File: config.mk
export PLATFORM = ihp-sg13g2
export DESIGN_NAME = ball_collision
export DESIGN_NICKNAME = d
export VERILOG_FILES = /design/src/rtl/ball_collision.sv
export SDC_FILE = /design/constraint.sdc
export NUM_CORES = 1
export LEC_CHECK = 0
export ABC_CLOCK_PERIOD_IN_PS = 1600
export CAP_MARGIN = 25
export CORE_MARGIN = 20
export CORE_UTILIZATION = 57
export DETAILED_ROUTE_END_ITERATION = 10
export DONT_BUFFER_PORTS = 1
export GPL_TIMING_DRIVEN = 0
export PLACE_DENSITY = 0.85
export SKIP_CTS_REPAIR_TIMING = 1
export SLEW_MARGIN = 15
export SYNTH_ARGS = -nofsm -noshare
export SYNTH_HDL_FRONTEND = slang
export SYNTH_SLANG_ARGS = --single-unit
File: constraint.sdc
create_clock -name iVGA_CLK -period 1.6 [get_ports iVGA_CLK]
set_input_delay 0.32 -clock iVGA_CLK [delete_from_list [all_inputs] [get_ports iVGA_CLK]]
set_output_delay 0.32 -clock iVGA_CLK [all_outputs]
set_load 0.02 [all_outputs]
File: src/rtl/ball_collision.sv
// Ball collision detector: wall/paddle contact, crash pulses with per-axis holdoff,
// miss tracking, scores and game-over latch.
module ball_collision #(
    parameter int SCREEN_W    = 640,
    parameter int SCREEN_H    = 480,
    parameter int BALL_SIZE   = 8,
    parameter int WALL_MARGIN = 2,
    parameter int PADDLE_L_X  = 16,
    parameter int PADDLE_R_X  = 616,
    parameter int PADDLE_W    = 8,
    parameter int PADDLE_H    = 64,
    parameter int HOLDOFF     = 4,
    parameter int SCORE_MAX   = 9
) (
    input  logic       iVGA_CLK,
    input  logic       iRST_n,
    input  logic [9:0] iBall_x,
    input  logic [9:0] iBall_y,
    input  logic [9:0] iPaddleL_y,
    input  logic [9:0] iPaddleR_y,
    output logic [3:0] oCrash,
    output logic       oMiss,
    output logic [3:0] oScoreL,
    output logic [3:0] oScoreR,
    output logic       oGameOver
);

    // state     | meaning
    // PLAY      | normal detection, misses score
    // MISS_HOLD | a miss just scored; further misses ignored for HOLDOFF cycles
    // OVER      | a score reached SCORE_MAX; scores frozen, bouncing continues
    typedef enum logic [1:0] {PLAY, MISS_HOLD, OVER} state_t;

    localparam logic [10:0] L_WM     = 11'(WALL_MARGIN);
    localparam logic [10:0] L_BS     = 11'(BALL_SIZE);
    localparam logic [10:0] L_DOWN   = 11'(SCREEN_H - WALL_MARGIN);
    localparam logic [10:0] L_RWALL  = 11'(SCREEN_W - WALL_MARGIN);
    localparam logic [10:0] L_PLX    = 11'(PADDLE_L_X);
    localparam logic [10:0] L_PL_END = 11'(PADDLE_L_X + PADDLE_W);
    localparam logic [10:0] L_PRX    = 11'(PADDLE_R_X);
    localparam logic [10:0] L_PR_END = 11'(PADDLE_R_X + PADDLE_W);
    localparam logic [10:0] L_PH     = 11'(PADDLE_H);
    localparam logic [10:0] L_UF     = 11'd1000;
    localparam logic [3:0]  L_HOLD   = 4'(HOLDOFF);
    localparam logic [3:0]  L_SMAX   = 4'(SCORE_MAX);

    state_t     state;
    logic [3:0] hold_x, hold_y, miss_cnt;

    logic [10:0] x11, y11, pl11, pr11;
    logic ux, uy, up_c, down_c, vert_l, vert_r, hit_l, hit_r, wall_l, wall_r;
    logic crash_l, crash_r, crash_u, crash_d, miss_l, miss_r;

    // Sums are 11 bits so ball+size and paddle+height never wrap.
    always_comb begin
        x11     = {1'b0, iBall_x};
        y11     = {1'b0, iBall_y};
        pl11    = {1'b0, iPaddleL_y};
        pr11    = {1'b0, iPaddleR_y};
        ux      = x11 >= L_UF;
        uy      = y11 >= L_UF;
        up_c    = (y11 <= L_WM) || uy;
        down_c  = (y11 + L_BS >= L_DOWN) && !uy;
        vert_l  = (y11 + L_BS > pl11) && (y11 < pl11 + L_PH);
        vert_r  = (y11 + L_BS > pr11) && (y11 < pr11 + L_PH);
        hit_l   = (x11 <= L_PL_END) && (x11 + L_BS > L_PLX) && vert_l;
        hit_r   = (x11 + L_BS >= L_PRX) && (x11 < L_PR_END) && vert_r;
        wall_l  = (x11 <= L_WM) || ux;
        wall_r  = x11 + L_BS >= L_RWALL;
        crash_l = (hold_x == 4'd0) && (hit_l || wall_l);
        crash_r = (hold_x == 4'd0) && !(hit_l || wall_l) && (hit_r || wall_r);
        crash_u = (hold_y == 4'd0) && up_c;
        crash_d = (hold_y == 4'd0) && !up_c && down_c;
        miss_l  = crash_l && !hit_l;
        miss_r  = crash_r && !hit_r;
    end

    always_ff @(posedge iVGA_CLK or negedge iRST_n) begin
        if (!iRST_n) begin
            state     <= PLAY;
            hold_x    <= 4'd0;
            hold_y    <= 4'd0;
            miss_cnt  <= 4'd0;
            oCrash    <= 4'd0;
            oMiss     <= 1'b0;
            oScoreL   <= 4'd0;
            oScoreR   <= 4'd0;
            oGameOver <= 1'b0;
        end else begin
            oCrash <= {crash_l, crash_r, crash_u, crash_d};
            oMiss  <= 1'b0;

            if (crash_l || crash_r)    hold_x <= L_HOLD;
            else if (hold_x != 4'd0)   hold_x <= hold_x - 4'd1;

            if (crash_u || crash_d)    hold_y <= L_HOLD;
            else if (hold_y != 4'd0)   hold_y <= hold_y - 4'd1;

            case (state)
                PLAY: begin
                    if (miss_l || miss_r) begin
                        oMiss    <= 1'b1;
                        miss_cnt <= L_HOLD;
                        state    <= (L_HOLD == 4'd0) ? PLAY : MISS_HOLD;
                        if (miss_l && oScoreR < L_SMAX) begin
                            oScoreR <= oScoreR + 4'd1;
                            if (oScoreR + 4'd1 == L_SMAX) begin
                                state     <= OVER;
                                oGameOver <= 1'b1;
                            end
                        end
                        if (miss_r && oScoreL < L_SMAX) begin
                            oScoreL <= oScoreL + 4'd1;
                            if (oScoreL + 4'd1 == L_SMAX) begin
                                state     <= OVER;
                                oGameOver <= 1'b1;
                            end
                        end
                    end
                end
                MISS_HOLD: begin
                    if (miss_cnt <= 4'd1) begin
                        miss_cnt <= 4'd0;
                        state    <= PLAY;
                    end else begin
                        miss_cnt <= miss_cnt - 4'd1;
                    end
                end
                OVER: begin
                    oGameOver <= 1'b1;
                end
                default: state <= PLAY;
            endcase
        end
    end

endmodule

==> results of run 1 <==
logic make-up after synthesis:
logic type / Yosys count
buffers and inverters: 30
AND/OR/NAND/NOR: 185
XOR/XNOR: 17
AO/OA/AOI/OAI: 78
flip-flops: 28
multiplexers: 3
critical path: cells and delay by family:
kind                   cells  cell delay, ns
AO/OA/AOI/OAI              4            0.51
AND/OR/NAND/NOR            4            0.62
buffers and inverters      2            0.17
per-layer routing:
| layer | global-route usage | vias to the layer above | part of all wire |
|---|---|---|---|
| Metal5 | 0 | - | 0 |
| Metal1 | - | 1251 | - |
| Metal2 | 0.195 | 1055 | 0.56 |
| Metal4 | 0 | 0 | 0.027 |
| Metal3 | 0.105 | 62 | 0.41 |
sequential cells by signal, indices dropped and copies added (netlist names):
register	flops
oScoreR	4
hold_y	4
hold_x	4
oGameOver	1
oMiss	1
oScoreL	4
oCrash	4
miss_cnt	4
state	2
synthesized netlist by cell type (all sizes together) (4+ instances only):
| library cell | count |
|---|---|
| a21o | 8 |
| nand4 | 10 |
| o21ai | 39 |
| dfrbpq | 28 |
| inv | 18 |
| xor2 | 7 |
| nor4 | 5 |
| nor2b | 14 |
| nor2 | 31 |
| nand2b | 29 |
| xnor2 | 10 |
| nor3 | 23 |
| nand3 | 16 |
| buf | 12 |
| or4 | 4 |
| a21oi | 20 |
| and2 | 7 |
| or2 | 13 |
| a22oi | 4 |
| a221oi | 7 |
| nand2 | 24 |
through the flow:
stage	utilization	hold WS, ns
2_1_floorplan	-	0.237
3_3_place_gp	0.604	0.249
3_5_place_dp	0.615	0.253
4_1_cts	0.625	0.220
5_1_grt	0.630	0.211
6_report	0.630	0.219
power groups by stage:
stage                     sequential (W)  combinational [W]  clock [W]
after floorplan                  0.00128           0.000420          0
after global placement           0.00131           0.000483          0
after detailed placement         0.00132           0.000512          0
after CTS                        0.00131           0.000516   0.000258
after global routing             0.00132           0.000579   0.000285
final                            0.00131           0.000524   0.000248
area by class of cell:
type | count | area [sq um] | area share
multi-input cells | 283 | 2770 | 0.608
flip-flops and latches | 28 | 1370 | 0.301
plain buffers | 12 | 142 | 0.0311
repair buffers | 12 | 98.0 | 0.0215
inverters | 18 | 98.0 | 0.0215
clock buffers | 5 | 72.6 | 0.0159
final timing paths:
check | to | slack (ns) | depth (start not counted)
worst max-delay path | oCrash[2]$_DFF_PN0_ | 0.05 | 10
worst min-delay path | miss_cnt[3]$_DFFE_PN0P_ | 0.22 | 0
worst max register to register | oScoreL[2]$_DFFE_PN0P_ | 0.20 | 7
worst min register to register | hold_y[0]$_DFFE_PN0P_ | 0.26 | 1
max in group asynchronous | oScoreL[2]$_DFFE_PN0P_ | 1.35 | 0
min in group iVGA_CLK | hold_y[0]$_DFFE_PN0P_ | 0.26 | 1
==> run_results.csv, run 1 <==
group,metric,value,unit
floorplan,core.rowCount,22,
floorplan,fp.dieArea,16300,sq um
timing,max_freq,646,MHz
route,wl_metal4,235,microns
route,wl_per_cell,23.9,microns
clock_network,clk_pin_slew,0.05,ns
timing,setup_viol,0,
floorplan,initial_core_util,0.604,
floorplan,io-pin-count,56,
power,p_int,0.00153,W
cells_and_area,fill_cells,400,
route,metal2_length,4820,microns
power,power_density,457,nW/um^2
timing,timing.final.ws_setup,0.0528,ns
yosys,synth.mux.area_fraction,0.0125,
clock_network,cts-root-buf,"buf_4",
route,final_antenna_net_count,0,
yosys,synth-seq-area-share,0.314,
power,total_power,0.00208,W
power,p_seq_frac,0.629,
yosys,synth_area,4370,sq um
timing,slew_headroom,0.868,
route,drtIter0Drc,150,
global_routing,grt_pass1_wl,13400,microns
clock_network,clk_latency,0.19,ns
floorplan,core_area,7220,sq um
yosys,synth_flop_cell,"dfrbpq_1",
critical_path,cp_slowest_cell,"or4_1",
placed_design,place_congestion,0.554,
yosys,synth_area_per_cell,12.8,sq um
timing,finalMaxSlewViolations,0,
yosys,synth_nets,383,
timing,tns,0,ns
timing,grt_setup_unrepaired,"yes",
critical_path,path_class,"primary input to flip-flop",
critical_path,crit_path_end_kind,"flip-flop",
placed_design,dp_hpwl,6980,microns
yosys,ys_types,28,
job,cap_violations,0,
yosys,yosysTopAreaCell,"dfrbpq_1",
power,comb_power_share,0.252,
global_routing,antenna_found_initial,0,
critical_path,startpoint_type,"primary input",
power,clkPwrFrac,0.119,
cells_and_area,final_cells,358,
yosys,synth_xor_area_frac,0.0565,
cells_and_area,area_delta_synth_final,4.24,%
placed_design,place_ws,-0.264,ns
critical_path,crit_required,1.66,ns
global_routing,grt_pass1_vias,2237,
yosys,yosysTopAreaCellShare,0.314,
cells_and_area,finish.instance_area,4550,sq um
clock_network,clock_path_buffers,2,
worst_hold_path,hp-class,"primary input to asynchronous set/reset pin",
route,remaining_drc_errors,0,
critical_path,crit_fanout,8,
critical_path,crit_chain,"buf_4 > buf_2 > a221oi_1 > nor4_1 > or4_1 > a21oi_1 > nand4_1 > a22oi_1 > o21ai_1 > nor3_1",
timing,finalHoldViolations,0,
yosys,ys_warn_count,1,
timing,fin_skew,0.00253,ns
cells_and_area,nets,402,
timing,drv_fanout,0,
route,wl_metal3,3490,microns
yosys,synth_comb_area_leader,"simple AND/OR/NAND/NOR gates",
cells_and_area,layout_common_cells,"o21ai_1, nor2_1, dfrbpq_1, nand2b_1, nand2_1",
power,p_leak,184,nW
route,via_per_inst,6.61,
yosys,synthSimpleGateAreaFrac,0.383,
clock_network,tritoncts,"built",
floorplan,tap_cells,0,
cells_and_area,layout-drive-gt1-share,0.0559,
critical_path,max_stage_delay,0.28,ns
route,wl,8550,microns
run_status,status,"complete, no violations",
clock_network,htreeDepth,2,
timing,finalCritPeriodShare,0.967,
yosys,yosys_register_bits,28,
clock_network,cts_sinks,28,
global_routing,gr-usage-all-layers,0.0720,
global_routing,overflow,0,
critical_path,r2r_start,"hold_x[1]$_DFFE_PN0P_",
placed_design,dp.cells,352,
floorplan,dieWidth,128,microns
placed_design,place_area,4450,sq um
timing,tightest_slew,0.330,ns
clock_network,cts_buffers,5,
timing,layout_min_cycle_time,1.55,ns
cells_and_area,diodes,0,
route,vias,2368,
placed_design,port_buffers,0,
power,netSwitchingFraction,0.263,
power,ir_worst_vdd,3.56,mV
power,p_sw,0.000547,W
critical_path,critPathLaunch,"iBall_y[2]",
cells_and_area,final_common_cell,"o21ai_1",
global_routing,grt_max_degree,29,
critical_path,worstPathArrival,1.61,ns
floorplan,die_height,128,microns
yosys,netlist_instances,341,
yosys,synth-compound-area-share,0.179,
yosys,synthTopCellsByArea,"dfrbpq_1, o21ai_1, nand2b_1",
route,dr.pass1.iters,4,
No activity file was read; power rests on OpenSTA's default activity.
==> run 2: changes to the inputs <==
--- a/config.mk
+++ b/config.mk
@@ -11,7 +11,6 @@
 export CORE_UTILIZATION = 57
 export DETAILED_ROUTE_END_ITERATION = 10
 export DONT_BUFFER_PORTS = 1
-export GPL_TIMING_DRIVEN = 0
 export PLACE_DENSITY = 0.85
 export SKIP_CTS_REPAIR_TIMING = 1
 export SLEW_MARGIN = 15
==> run 2 against run 1 <==
Net effect:
- combinational power is 10% lower
- power decreased by 2.6%
- clock skew shrank 0.00075 ns
- sequential power barely moved
- via count down 1.6%
- largest cell class unchanged
- highest routed layer unchanged
==> run_results.csv, run 2 (same netlist as run 1, synthesis figures left out) <==
group,metric,value,unit
clock_network,htreeDepth,2,
power,total_power,0.00203,W
route,wl,8090,microns
cells_and_area,area_delta_synth_final,-0.748,%
clock_network,cts_buffers,5,
placed_design,place_congestion,0.560,
timing,finalCritPeriodShare,0.887,
placed_design,port_buffers,0,
cells_and_area,final_util,0.600,
route,remaining_drc_errors,0,
timing,layout_min_cycle_time,1.42,ns
critical_path,r2r_start,"hold_x[1]$_DFFE_PN0P_",
route,final_antenna_net_count,0,
cells_and_area,nets,383,
global_routing,gr-usage-all-layers,0.0693,
global_routing,grt_pass1_wl,13000,microns
power,power_density,468,nW/um^2
clock_network,tritoncts,"built",
critical_path,path_class,"primary input to flip-flop",
power,ir_worst_vdd,4.73,mV
clock_network,clk_latency,0.19,ns
clock_network,clk_pin_slew,0.05,ns
critical_path,rr_endpoint,"oScoreR[2]$_DFFE_PN0P_",
route,wl_metal3,3270,microns
route,drtIter0Drc,137,
floorplan,initial_core_util,0.604,
timing,hold-worst-slack,0.221,ns
worst_hold_path,hp-class,"primary input to asynchronous set/reset pin",
global_routing,antenna_found_initial,0,
timing,setup_viol,0,
floorplan,fp.dieArea,16300,sq um
cells_and_area,final_common_cell,"o21ai_1",
critical_path,crit_path_end_kind,"flip-flop",
clock_network,cts_sinks,28,
route,wl_metal4,339,microns
critical_path,worstPathArrival,1.48,ns
timing,slew_headroom,0.914,
floorplan,dieWidth,128,microns
clock_network,cts-root-buf,"buf_4",
placed_design,dp_hpwl,6590,microns
timing,finalMaxSlewViolations,0,
critical_path,rrSetupSlack,0.30,ns
timing,drv_fanout,0,
power,p_leak,197,nW
critical_path,startpoint_type,"primary input",
route,metal2_length,4480,microns
global_routing,grt_pass1_vias,2161,
critical_path,crit_fanout,6,
run_status,status,"complete, no violations",
critical_path,reg2reg_depth,7,
cells_and_area,layout_common_cells,"o21ai_1, nor2_1, nand2b_1, dfrbpq_1, nand2_1",
route,wl_per_cell,23.9,microns
timing,finalHoldViolations,0,
route,dr.pass1.iters,4,
route,vias,2330,
floorplan,io-pin-count,56,
cells_and_area,layout-drive-gt1-share,0.0177,
clock_network,clock_path_buffers,2,
floorplan,core_area,7220,sq um
timing,tns,0,ns
placed_design,place_area,4260,sq um
timing,max_freq,705,MHz
timing,grt_setup_unrepaired,"no",
floorplan,core.rowCount,22,
global_routing,grt_max_degree,29,
job,cap_violations,0,
cells_and_area,finish.instance_area,4330,sq um
floorplan,tap_cells,0,
global_routing,overflow,0,
timing,fin_skew,0.00177,ns
route,via_per_inst,6.87,
cells_and_area,diodes,0,
floorplan,die_height,128,microns
timing,tightest_slew,0.215,ns
critical_path,crit_required,1.66,ns
## run 2: critical path, cell delays in order
cell      delay [ns]
nand2b_2        0.10
a221oi_1        0.18
nor4_1          0.09
or4_1           0.27
a21oi_1         0.10
nand4_1         0.13
a22oi_1         0.10
o21ai_1         0.08
nor3_1          0.11
## run 2: metrics by stage
stage | instances | setup slack (ns)
floorplan | 341 | 0.143
global placement | 334 | 0.0387
detailed placement | 334 | -0.0196
CTS | 339 | 0.188
global route | 339 | 0.0695
finish | 339 | 0.181
## run 2: where the power goes
group	switching, W	internal [W]
Clock	0.000134	0.000115
Sequential	0.000138	0.00117
Combinational	0.000234	0.000237
Total	0.000506	0.00152
## run 2: layout make-up
type	count	area, sq um
multi-input cells	283	2750
flip-flops and latches	28	1370
repair buffers	5	36.3
fillers	405	2890
inverters	18	98.0
clock buffers	5	72.6
## run 2: metal layers
metal	vias up	part of all wire	global-route usage
Metal3	75	0.40	0.0988
Metal1	1208	-	-
Metal4	0	0.042	0.00177
Metal2	1047	0.55	0.188
Metal5	-	0	0
## run 2: how the worst max path moves through the flow
stage,from,endpoint,slack (ns),cells after the start
finish,iBall_y[0],oCrash[2]$_DFF_PN0_,0.18,9
global route,iBall_y[0],oCrash[2]$_DFF_PN0_,0.07,9
CTS,iBall_y[0],oCrash[2]$_DFF_PN0_,0.19,9
detailed placement,iBall_y[0],oCrash[2]$_DFF_PN0_,-0.02,9
global placement,iBall_y[0],oCrash[2]$_DFF_PN0_,0.04,9
floorplan,iBall_y[0],oCrash[2]$_DFF_PN0_,0.14,9
